## src/rtl/ledger_pkg.sv

```systemverilog
// ledger_pkg: shared state type, record byte map and field-reorder helpers
// for the ledger RAM port controller.
//   state_t                - controller FSM states
//   RECORD_BYTES, OFF_*    - RAM byte offsets of each ledger field
//   result_to_bytes        - datapath result word -> RAM byte order
//   bytes_to_memory_values - RAM byte order -> packed memory_values word
package ledger_pkg;

    typedef enum logic [2:0] {IDLE, LOAD, LOAD_DRAIN, STORE, FINISH} state_t;

    localparam int RECORD_BYTES = 6;
    localparam int OFF_P1_PRIV  = 0;
    localparam int OFF_P1_PUB   = 1;
    localparam int OFF_P1_AMT   = 2;
    localparam int OFF_P2_PRIV  = 3;
    localparam int OFF_P2_PUB   = 4;
    localparam int OFF_P2_AMT   = 5;

    typedef logic [RECORD_BYTES-1:0][7:0] rec_bytes_t;

    // result word is {p1_amt,p1_pub,p1_priv,p2_amt,p2_pub,p2_priv}
    function automatic rec_bytes_t result_to_bytes(input logic [47:0] r);
        rec_bytes_t b;
        b[OFF_P1_AMT]  = r[47:40];
        b[OFF_P1_PUB]  = r[39:32];
        b[OFF_P1_PRIV] = r[31:24];
        b[OFF_P2_AMT]  = r[23:16];
        b[OFF_P2_PUB]  = r[15:8];
        b[OFF_P2_PRIV] = r[7:0];
        return b;
    endfunction

    // memory_values is {p1_priv,p1_pub,p1_amt,p2_priv,p2_pub,p2_amt}
    function automatic logic [47:0] bytes_to_memory_values(input rec_bytes_t b);
        return {b[OFF_P1_PRIV], b[OFF_P1_PUB], b[OFF_P1_AMT],
                b[OFF_P2_PRIV], b[OFF_P2_PUB], b[OFF_P2_AMT]};
    endfunction

endpackage

```

## src/rtl/rd_valid_pipe.sv

```systemverilog
// rd_valid_pipe: DEPTH-stage shift register of {valid, byte index} that
// tracks each issued RAM read until its data is present on ram_q.
//   clock, resetn        - clock, synchronous active-low reset
//   in_valid, in_idx     - read issued this cycle and its byte index
//   out_valid, out_idx   - ram_q holds byte out_idx this cycle
module rd_valid_pipe #(
    parameter int DEPTH = 1,
    parameter int IDX_W = 3
) (
    input  logic             clock,
    input  logic             resetn,
    input  logic             in_valid,
    input  logic [IDX_W-1:0] in_idx,
    output logic             out_valid,
    output logic [IDX_W-1:0] out_idx
);

    logic [DEPTH-1:0]            v;
    logic [DEPTH-1:0][IDX_W-1:0] ix;

    always_ff @(posedge clock) begin
        if (!resetn) begin
            v  <= '0;
            ix <= '0;
        end else begin
            v[0]  <= in_valid;
            ix[0] <= in_idx;
            for (int i = 1; i < DEPTH; i++) begin
                v[i]  <= v[i-1];
                ix[i] <= ix[i-1];
            end
        end
    end

    assign out_valid = v[DEPTH-1];
    assign out_idx   = ix[DEPTH-1];

endmodule

```

## src/rtl/ledger_mem_ctrl.sv

```systemverilog
// ledger_mem_ctrl: byte-wide RAM port controller for the two-player coin
// ledger; loads a six-byte record into memory_values and stores the
// datapath result word back as six bytes.
//   clock, resetn              - clock, synchronous active-low reset
//   load_req, store_req        - operation requests, sampled in IDLE
//   record_in                  - result word to store
//   memory_values              - last loaded/stored record (packed)
//   load_register, store_done  - one-cycle completion strobes
//   busy                       - controller not in IDLE
//   ram_address, ram_data,
//   ram_wren, ram_q            - RAM port
module ledger_mem_ctrl
    import ledger_pkg::*;
#(
    parameter int ADDR_W       = 5,
    parameter int BASE_ADDR    = 0,
    parameter int READ_LATENCY = 1
) (
    input  logic              clock,
    input  logic              resetn,
    input  logic              load_req,
    input  logic              store_req,
    input  logic [47:0]       record_in,
    output logic [47:0]       memory_values,
    output logic              load_register,
    output logic              busy,
    output logic              store_done,
    output logic [ADDR_W-1:0] ram_address,
    output logic [7:0]        ram_data,
    output logic              ram_wren,
    input  logic [7:0]        ram_q
);

    localparam logic [ADDR_W-1:0] BASE = ADDR_W'(BASE_ADDR);
    localparam logic [2:0]        LAST = 3'(RECORD_BYTES - 1);

    state_t     state, state_next;
    logic [2:0] cnt, cnt_inc, pipe_idx;
    logic       is_store, load_full, pipe_valid;
    rec_bytes_t in_bytes, wbytes, shadow;

    assign cnt_inc  = cnt + 3'd1;
    assign in_bytes = result_to_bytes(record_in);

    // cnt is the beat index whose address is on the bus during LOAD
    rd_valid_pipe #(.DEPTH(READ_LATENCY), .IDX_W(3)) u_pipe (
        .clock     (clock),
        .resetn    (resetn),
        .in_valid  (state == LOAD),
        .in_idx    (cnt),
        .out_valid (pipe_valid),
        .out_idx   (pipe_idx)
    );

    always_ff @(posedge clock) begin
        if (!resetn) state <= IDLE;
        else         state <= state_next;
    end

    always_comb begin
        state_next = state;
        case (state)
            IDLE:       state_next = store_req ? STORE : (load_req ? LOAD : IDLE);
            LOAD:       state_next = (cnt == LAST) ? LOAD_DRAIN : LOAD;
            LOAD_DRAIN: state_next = load_full ? FINISH : LOAD_DRAIN;
            STORE:      state_next = (cnt == LAST) ? FINISH : STORE;
            FINISH:     state_next = IDLE;
            default:    state_next = IDLE;
        endcase
    end

    always_comb begin
        busy          = state != IDLE;
        ram_wren      = state == STORE;
        load_register = (state == FINISH) && !is_store;
        store_done    = (state == FINISH) && is_store;
    end

    always_ff @(posedge clock) begin
        if (!resetn) begin
            cnt           <= '0;
            is_store      <= 1'b0;
            load_full     <= 1'b0;
            wbytes        <= '0;
            shadow        <= '0;
            memory_values <= '0;
            ram_address   <= '0;
            ram_data      <= '0;
        end else begin
            if (pipe_valid) shadow[pipe_idx] <= ram_q;
            // set once the last byte is in shadow; memory_values follows one edge later
            load_full <= (state == IDLE) ? 1'b0 : (load_full | (pipe_valid && pipe_idx == LAST));
            case (state)
                IDLE: begin
                    if (store_req) begin
                        is_store    <= 1'b1;
                        cnt         <= '0;
                        wbytes      <= in_bytes;
                        ram_address <= BASE;
                        ram_data    <= in_bytes[0];
                    end else if (load_req) begin
                        is_store    <= 1'b0;
                        cnt         <= '0;
                        ram_address <= BASE;
                    end
                end
                LOAD: begin
                    if (cnt != LAST) begin
                        cnt         <= cnt_inc;
                        ram_address <= BASE + ADDR_W'(cnt_inc);
                    end
                end
                LOAD_DRAIN: begin
                    if (load_full) memory_values <= bytes_to_memory_values(shadow);
                end
                STORE: begin
                    if (cnt != LAST) begin
                        cnt         <= cnt_inc;
                        ram_address <= BASE + ADDR_W'(cnt_inc);
                        ram_data    <= wbytes[cnt_inc];
                    end else begin
                        memory_values <= bytes_to_memory_values(wbytes);
                    end
                end
                default: ;
            endcase
        end
    end

endmodule

```

## config.mk

```make
export PLATFORM = ihp-sg13g2
export DESIGN_NAME = ledger_mem_ctrl
export DESIGN_NICKNAME = d
export VERILOG_FILES = /design/src/rtl/ledger_pkg.sv /design/src/rtl/rd_valid_pipe.sv /design/src/rtl/ledger_mem_ctrl.sv
export SDC_FILE = /design/constraint.sdc
export NUM_CORES = 1
export LEC_CHECK = 0
export ABC_CLOCK_PERIOD_IN_PS = 2400
export BUFFER_PORTS_ARGS = -buffer_cell sg13g2_buf_4
export CAP_MARGIN = 30
export CORE_MARGIN = 24
export CORE_UTILIZATION = 30
export DETAILED_ROUTE_END_ITERATION = 7
export GPL_TIMING_DRIVEN = 0
export SLEW_MARGIN = 20
export SYNTH_ARGS = -nofsm -noshare
export SYNTH_HDL_FRONTEND = slang
export SYNTH_SLANG_ARGS = --single-unit
```

## constraint.sdc

```tcl
create_clock -name clock -period 2.4 [get_ports clock]
set_input_delay 0.24 -clock clock [delete_from_list [all_inputs] [get_ports clock]]
set_output_delay 0.24 -clock clock [all_outputs]
set_load 0.03 [all_outputs]
```

# Word-level counts from Yosys, hierarchy flattened
# Cells that the tools add are included.
word_totals:
  ramBits: 0
  register_bits: 169
  word_cells: 85
  latch_bits: 0
  mem_bits_ro: 0
  n_memories: 0
classes:
  bitwise: 2
  eq_ne: 13
  multipliers: 0
  n_addsub: 1
  order_cmp: 3
  reduce_logical: 18
  n_mux: 27
  n_div: 0
  n_shift: 0
ops:
  columns: ["operator", "count"]
  rows:
  - ["two-way mux 48 bit", 2]
  - ["case mux 48 bit (2 select lines)", 1]
  - ["bitwise mux 48 bit", 1]
  - ["two-way mux 8 bit", 4]
  - ["binary-select mux 8 bit (select 3 bit)", 1]
  - ["demux 8 bit (select 3 bit)", 1]
  - ["case mux 8 bit (2 select lines)", 1]
  - ["two-way mux 3 bit", 5]
  - ["two-way mux 5 bit", 3]
  - ["case mux 3 bit (4 select lines)", 1]
  - ["case mux 5 bit (2 select lines)", 1]
  - ["equality test 3 bit, second input constant", 3]
  - ["AND reduction 3 bit", 3]
  - ["< comparator 3 x 4 -> 1 bit, second input constant", 2]
  - ["nonzero test 2 bit", 4]
  - ["equality test 3 x 2 -> 1 bit, second input constant", 2]
  - ["!= test 2 bit, second input constant", 3]
  - ["!= test 3 bit, second input constant", 2]
  - ["case mux 3 bit (2 select lines)", 1]
  - ["logical AND 1 bit", 4]
  - ["two-way mux 2 bit", 2]
  - ["!= test 2 x 1 -> 1 bit, second input constant", 2]
  - ["AND reduction 2 bit", 2]
  - ["OR reduction 2 bit", 2]
  - ["other kinds (9)", 11]

# Logic depth before layout (Yosys ltp)
# Gate-level depths: netlist (run 1).
logic_depth:
  depth_word: 5
  ltp_mapped: 10
  ltp_nobuf: 4

# Modules after synthesis
# A second synthesis (run 1) with hierarchy kept.
hier_totals:
  cells_unflattened: 834
  area_unflattened_um2: 15022.9
by_module_without_submodules:
  columns: ["module", "cells_per_inst", "instances", "area_each_um2", "seq_area_each_um2"]
  rows:
  - ["ledger_mem_ctrl", 825, 1, 14783.4, 7838.2]
  - ["rd_valid_pipe", 9, 1, 239.5, 196.0]

# Worst setup path before layout (run 1)
# Ideal clock, no wire load.
synth_timing:
  path_type: "reg2reg"
  startpoint: "register, netlist name ram_address[2]"
  endpoint: "register memory_values[25]"
  t_arrival_ps: 1117
  path_slack_ps: 1162
  stages_incl_launch_ff: 11
  synth_period_minus_slack_ps: 1238
  setup_time_ps: 121
  cell_sequence: "dfrbpq_1 -> buf_8 -> nand3b_1 -> buf_4 -> o21ai_1 -> buf_2 -> and2_1 -> buf_8 -> buf_16 -> buf_16 -> o21ai_1"
synth_rtl:
  columns: ["item", "line", "rtl"]
  rows:
  - ["to (signal assigned)", "ledger_mem_ctrl.sv:114", "if (load_full) memory_values <= bytes_to_memory_values(shadow);"]
  - ["to (signal assigned)", "ledger_mem_ctrl.sv:122", "memory_values <= bytes_to_memory_values(wbytes);"]
  - ["to (decl)", "ledger_mem_ctrl.sv:24", "output logic [47:0] memory_values,"]

==> run metrics, run 1 <==
Mean Syn Cell Area 18.2 um2; most common cell in the synthesized netlist nand2_1; Final min period between 1500 and 2000 ps; first-pass GRT wire length 59.5 mm; VDD IR max 11.7 mV; Core Area 49000 um2; Antenna Violating Nets Remaining 0; largest net degree at the start of global routing 17; Longest Clk Path Bufs 3; antenna violations before repair 0; skew final 9.50 ps; Synth cell types 30; Switching Share between 10% and 20%; Initial Util a little under a third; Iter 0 DRT Violations 405; cell-internal power just over 6000 uW; # Max-Cap Violations 0; Clock Pin Slew Worst Setup and Hold Paths approximately 30 ps; critical path's slowest cell buf_1; Seq pwr share 52.4%; pwr/cell area 371 nW/um2; root buffer cell buf_8; diode count 0; WL per Instance 33.9 um; overall power 7420 uW; cells after synthesis approximately 830; worst hold margin 34.2 ps; post-CTS setup buffers 0; Sink Count 164; Syn-to-layout area delta 32.9%; DP HPWL about 33 mm; Top Ports approximately 130; htree depth 5; Post-synth top cells nand2_1 (165), dfrbpq_1 (164), mux2_1 (91); Synth area leaders dfrbpq_1 (53%), mux2_1 (11%), nand2_1 (8.0%); critical path required time 2640 ps; Clk Latency, worst-skew pair 380 ps; detailed-route vias per instance 5.83; setup TNS 0 ps; Relative slew margins between 70% and 80%; ratio of cells with drive above 1 in the final layout 17.4%; n_taps 0; max-fanout violation count 1; Detailed Routing Iterations Pass 1 5; port bufs between 100 and 150; WP buf/inv 9; CTS buffer count 49; routability cong. around 0.49; P_sw around 1400 uW; vias in the first global route between 7000 and 8000; Slew Limit Fails 0; Clk pwr share about two fifths; Die H between 200 and 300 um; Overall Global Routing Usage 7.43%; DRC errors left 0; CTS tree done; CP most frequent cell buf_1; Placed Instance Area 18500 um2; post-synthesis sequential area ratio 53.4%; yosys warns 1; Mapped Area approximately 15000 um2; critical path startpoint category flip-flop; vias after detailed routing 7175; Max Clk Rate approximately 0.53 GHz; row count 58; grt ovf 0; CP peak stage delay 200 ps; Top FF cell, synth dfrbpq_1; CP Capture Type flip-flop; Logic pwr share 8.2%; final core occ 40.8%; status finished, violations left; Total Routed Length 41.8 mm; failing checks fanout limit; worst-path cell chain buf_8, buf_1, nand3b_1, buf_4, o21ai_1, buf_2, and2_1, buf_8, buf_16, buf_1, buf_16, buf_1, o21ai_1; Die Area between 70000 and 80000 um2; Crit path arrival time between 2000 and 2500 ps; Design Area, Final about 20000 um2; unrepaired setup endpoints after global routing no; cts hold-fix bufs 0; Least-Margin Pin Slew roughly 520 ps; Nets 1288; final period utilization 79.2%; # resized after CTS 0; critical path class reg -> reg; Synth top area share 53.4%; Max FO, Critical Path 8; post-synthesis register bit count 164; Fin. Hold Viols 0; HP Class in -> reg; Die W 272 um; Final setup viols 0; leakage power 1.93 uW; largest area contributor in the netlist dfrbpq_1; Largest delay share family, worst path buffers and inverters
[registers in the layout (all words and copies together) (netlist names)]
name              flops
memory_values        48
load_full             1
ram_address           3
wbytes               48
ram_data              8
shadow               48
state                 3
u_pipe.out_idx        3
is_store              1
u_pipe.out_valid      1
[area by class of cell]
cell class,count,area [um2]
plain buffers,81,913
fillers,3063,29000
repair buffers,187,2240
tie cells,166,1200
clock buffers,49,1500
multi-input cells,561,5980
inverters,18,98.0
clock inverters,4,21.8
flip-flops and latches,164,8030
[metrics by stage]
stage               std cells  worst slack, ps
finish                   1230              499
global route             1230              349
CTS                      1230              500
detailed placement       1177              515
global placement         1111             1090
floorplan                 990             1160
[cells by family after synthesis]
| kind of cell | Yosys count | synth area share [%] |
|---|---|---|
| compound gates | 145 | 9.32 |
| xor+xnor | 1 | 0.0965 |
| buf+inv | 99 | 6.72 |
| flops | 164 | 53.4 |
| mux | 97 | 12.5 |
| other cells | 2 | 0.0965 |
| simple gates | 318 | 17.9 |
[worst paths after layout]
check	from	end	slack, ps	cells past startpoint
max	ram_address[1]	memory_values[25]	500	13
min	record_in[20]	wbytes[44]	30	3
max reg2reg	ram_address[1]	memory_values[25]	500	13
min reg2reg	memory_values[2]	memory_values[2]	300	2
[cell usage in the layout, fill, tap and decap left out, drive strengths merged, types with 14 or more instances in the layout]
master	count
nand4	50
dfrbpq	164
nand2	165
mux2	91
tiehi	164
a21oi	66
inv	22
and2	45
a221oi	14
buf	317
o21ai	62
[metal layers]
metal / GRT usage [%] / vias to the layer above / wire length (um) / part of all wire, %
Metal5: 0 / - / 17 / 0.041
Metal3: 11.9 / 206 / 18700 / 45
Metal2: 18.1 / 3322 / 21300 / 51
Metal1: - / 3645 / - / -
Metal4: 0.333 / 2 / 1670 / 4.0
[worst register-to-register path, delay by kind of cell, from the launching register on]
kind | cells | stage delay [ps]
buffers and inverters | 9 | 1130
AND/OR/NAND/NOR | 2 | 250
AO/OA/AOI/OAI | 2 | 200
flip-flops | 1 | 190
[power by group through the flow]
stage / Sequential, uW / Clock [uW] / Combinational [uW]
final: 3890 / 2920 / 610
after detailed placement: 3920 / 0 / 602
after floorplan: 3910 / 0 / 329
after CTS: 3890 / 2930 / 604
after global routing: 3890 / 3060 / 664
after global placement: 3920 / 0 / 555
Power figures use the tool's default switching activity.
==> inputs of run 2 (changes only) <==
ABC_CLOCK_PERIOD_IN_PS = 1820   (was 2400)
clock period = 1.82 ns   (was 2.4 ns; I/O delays follow)
==> run 2 against run 1 <==
Effect of this change:
- the flow still finishes with violations (fanout limit)
- final area up 4.1%
- largest cell class unchanged
- largest power group unchanged
- fmax up 12%
- clock skew down 1.2 ps
- first-iteration DRC count down 9.1%
- cell count up 4.2%
- die area unchanged
- combinational power up 45%
- routed wire length up 1.0%
- clock power up 32%
- critical endpoint unchanged
- non-clock buffer count up 52
- count of clock-buffer cells in the layout unchanged
- setup slack worse by 370 ps
==> run metrics, run 2 (synthesized netlist as in run 1, its figures left out) <==
root buffer cell buf_8; # Max-Cap Violations 0; leakage power 1.90 uW; Highest Signal Layer Metal5; Slew Limit Fails 0; failing checks fanout limit; Largest delay share family, worst path buffers and inverters; Worst R2R Setup Slack between 100 and 150 ps; max-fanout violation count 1; Clk Latency, worst-skew pair 380 ps; status finished, violations left; pwr/cell area 473 nW/um2; Metal2 WL 21.5 mm; Max Clk Rate ~0.59 GHz; critical path's slowest cell dfrbpq_1; routability cong. about 0.49; WL per Instance 32.9 um; Metal4 WL 1.84 mm; worst-path cell chain buf_8, buf_2, nand3b_1, buf_4, o21ai_1, buf_2, and2_1, buf_8, buf_16, buf_2, buf_16, buf_2, o21ai_1; DRC errors left 0; Die W approximately 270 um; vias after detailed routing between 7000 and 8000; skew final around 8.3 ps; row count 58; port bufs 121; critical path startpoint category flip-flop; Core Area 49000 um2; VDD IR max 15.4 mV; dpl ws -64.8 ps; DP HPWL around 33 mm; Top Ports ~130; Nets 1340; antenna violations before repair 0; Initial Util a little over 30%; CP most frequent cell buf_2; Design Area, Final 20800 um2; routed wl Metal3 18.8 mm; most frequent cells in the layout nand2_1 (165), dfrbpq_1 (164), tiehi (164); Fin. Hold Viols 0; commonest non-fill, non-tap cell in the layout nand2_1; Placed Instance Area 18500 um2; htree depth 5; critical path class reg -> reg; n_taps 0; Max FO, Critical Path 8; worst reg2reg path depth 13; Clock Pin Slew Worst Setup and Hold Paths 30 ps; Sink Count 164; HP Class in -> reg; ratio of cells with drive above 1 in the final layout 17.3%; unrepaired setup endpoints after global routing no; diode count 0; Die Area about 74000 um2; Hold Crit Depth 3; CTS tree done; Multi-input gate area 5980 um2; Overall Global Routing Usage 7.51%; final cell count without fillers 1282; Critical Path Stages 13; critical path required time 2070 ps; Syn-to-layout area delta 38.4%; final core occ between 40% and 50%; Die H about 270 um; grt ovf 0; biggest regs memory_values: 48 flops, shadow: 48 flops, wbytes: 48 flops; WP buf/inv 9; Least-Margin Pin Slew 519 ps; detailed-route vias per instance between 5 and 6; setup ws final 126 ps; Final min period 1690 ps; CTS buffer count just under 50; # placed instances 1177; CP peak stage delay 190 ps; Relative slew margins 79.3%; first-pass GRT wire length about 60 mm; Final setup viols 0; CP Capture Type flip-flop; fill cell count about 3000; Register Area 8030 um2; Longest Clk Path Bufs 3; vias in the first global route 7702; Crit path arrival time just under 2000 ps; Detailed Routing Iterations Pass 1 5; final period utilization 93.1%; Iter 0 DRT Violations 368; Antenna Violating Nets Remaining 0; largest net degree at the start of global routing 17; Total Routed Length between 40 and 50 mm
-- run 2: final timing paths --
check | from | to
worst max-delay path | ram_address[1] | memory_values[25]
worst min-delay path | ram_q[0] | shadow[0]
worst max register to register | ram_address[1] | memory_values[25]
worst min register to register | memory_values[2] | memory_values[2]
-- run 2: what timing repair did --
action | 4_1_cts | 5_1_grt
pin swaps | 0 | 3
setup buffers | 0 | 4
endpoints found under the hold margin | 48 | 0
setup endpoints to repair | 9 | 40
gates resized for setup | 2 | 6
hold buffers | 48 | 0
-- run 2: where the power goes --
part           internal, uW  switching [uW]  total (uW)
clock network          2610            1230        3840
registers              5050            75.2        5120
logic                   390             492         882
-- run 2: area by class of cell --
type / count / area share (%)
Clock inverter: 4 / 0.105
Multi-Input combinational cell: 561 / 28.7
Tie cell: 166 / 5.79
Timing Repair Buffer: 239 / 14.7
Buffer: 81 / 4.38
Clock buffer: 49 / 7.22
Sequential cell: 164 / 38.6
Inverter: 18 / 0.471
-- run 2: tightest hold or removal path: stages --
cell and delay (ps):
buf_4 80, nand3_1 40, a21oi_1 60
-- run 2: layer usage --
metal,up-vias,global-route usage (%)
Metal2,3407,18.3
Metal4,8,0.333
Metal1,3742,-
Metal3,229,12.0
Metal5,-,0
-- run 2: stage by stage --
stage | hold WS, ps | TNS (ps) | total power (uW)
floorplan | 278 | 0 | 5580
global placement | 286 | 0 | 5900
detailed placement | 289 | -445 | 5960
CTS | 14.4 | 0 | 9860
global route | 23.9 | 0 | 10100
finish | 32.3 | 0 | 9850
==> inputs of run 3 (changes only) <==
CELL_PAD_IN_SITES_DETAIL_PLACEMENT = 1   (was default)
CELL_PAD_IN_SITES_GLOBAL_PLACEMENT = 1   (was default)
PLACE_DENSITY_LB_ADDON = 0.1   (was default)
==> run 3 against run 2 <==
Effect of this change:
- the flow still finishes with violations (fanout limit)
- worst hold slack worse by 21 ps
- sequential share of layout area up 0.18 points
- largest cell class unchanged
- via count down 4.3%
- core utilization down 0.20 points
- critical path type unchanged
- clock power up 1%
- non-clock buffer count down 9
- combinational power about the same
- count of clock-buffer cells in the layout unchanged
- sequential cell count unchanged
==> run metrics, run 3 (synthesized netlist as in run 1, its figures left out) <==
skew final slightly below 7 ps; WP buf/inv 8; Overall Global Routing Usage between 8 and 9%; Longest Clk Path Bufs 3; Initial Util 30.7%; n_taps 0; Largest delay share family, worst path buffers and inverters; Nets 1331; htree depth 5; WL per Instance 35.3 um; unrepaired setup endpoints after global routing no; root buffer cell buf_8; final period utilization 92.4%; ratio of cells with drive above 1 in the final layout about 18%; DP HPWL 35.5 mm; diode count 0; Iter 0 DRT Violations ~250; VDD IR max between 10 and 15 mV; port bufs 121; Clock Pin Slew Worst Setup and Hold Paths about 30 ps; detailed-route vias per instance 5.55; routability cong. 0.476; Sink Count roughly 160; first-pass GRT wire length between 60 and 70 mm; most frequent cells in the layout nand2_1 (165), dfrbpq_1 (164), tiehi (164); Clk Latency, worst-skew pair approximately 380 ps; DRC errors left 0; Top Ports 125; overall power a little under 10000 uW; Final min period 1680 ps; biggest regs memory_values: 48 flops, shadow: 48 flops, wbytes: 48 flops; antenna violations before repair 0; critical path startpoint category flip-flop; max-fanout violation count 1; Detailed Routing Iterations Pass 1 4; critical path required time 2060 ps; Slew Limit Fails 0; Die W approximately 270 um; Final setup viols 0; Fin. Hold Viols 0; largest net degree at the start of global routing 17; vias after detailed routing about 7000; HP Class in -> reg; Max FO, Critical Path 8; Max Clk Rate 0.595 GHz; vias in the first global route between 7000 and 8000; setup TNS 0 ps; Core Area 49000 um2; CP peak stage delay approximately 200 ps; Die H ~270 um; # Max-Cap Violations 0; critical path class reg -> reg; failing checks fanout limit; Least-Margin Pin Slew 483 ps; critical path's slowest cell nand4_1; Total Routed Length 45.0 mm; Relative slew margins 80.7%; grt ovf 0; post-CTS setup buffers 0; Die Area 73900 um2; worst-path cell chain buf_8, buf_2, nand3b_1, buf_4, o21ai_1, buf_2, buf_8, buf_4, buf_8, buf_2, nand4_1, o21ai_1; leakage power 1.81 uW; status finished, violations left; pwr/cell area 477 nW/um2; Syn-to-layout area delta 37.8%; commonest non-fill, non-tap cell in the layout nand2_1; Antenna Violating Nets Remaining 0; Crit path arrival time 1920 ps; CTS tree done; CP Capture Type flip-flop; CTS buffer count 49; row count 58
run 3: cell type report:
| class | count | area [um2] |
|---|---|---|
| Buffer | 81 | 913 |
| Clock buffer | 49 | 1500 |
| Clock inverter | 4 | 21.8 |
| Fill cell | 3335 | 28300 |
| Inverter | 18 | 98.0 |
| Multi-Input combinational cell | 561 | 5980 |
| Sequential cell | 164 | 8030 |
| Tie cell | 166 | 1200 |
| Timing Repair Buffer | 230 | 2970 |
run 3: worst reg2reg max path: stages, from the launching register on:
cell and delay (ps):
dfrbpq_1 190, buf_8 80, buf_2 130, nand3b_1 130
buf_4 100, o21ai_1 80, buf_2 130, buf_8 90
buf_4 130, buf_8 100, buf_2 120, nand4_1 200
o21ai_1 80
run 3: worst paths after layout:
check                     from           endpoint  slack, ps  cells past startpoint
max             ram_address[1]  memory_values[19]        140                     12
min              record_in[23]         wbytes[47]         10                      3
max reg2reg     ram_address[1]  memory_values[19]        140                     12
min reg2reg  memory_values[43]  memory_values[43]        290                      2
run 3: power breakdown:
group | switching (uW) | internal, uW
Clock | 1260 | 2610
Sequential | 78.3 | 5050
Combinational | 500 | 381
run 3: layer usage:
metal | track usage [%] | wire, um
Metal2 | 19.3 | 23300
Metal3 | 13.6 | 20800
Metal4 | 0.129 | 878
Metal5 | 0 | 0
run 3: what timing repair did:
action	in CTS	in global routing
resized for setup	6	6
setup endpoints to repair	16	42
hold endpoints to repair	43	0
pin swaps	2	2
hold buffers	43	0
run 3: metrics by stage:
| stage | cell area (um2) | hold WS, ps | util, % | std cells | worst slack (ps) |
|---|---|---|---|---|---|
| finish | 20700 | 11.0 | 42.3 | 1273 | 138 |
| global route | 20700 | 0.717 | 42.3 | 1273 | 17.8 |
| CTS | 20700 | 4.63 | 42.2 | 1273 | 14.4 |
| detailed placement | 18500 | 288 | 37.7 | 1177 | -158 |
| global placement | 18000 | 286 | 36.7 | 1111 | 439 |
| floorplan | 16200 | 278 | - | 990 | 582 |
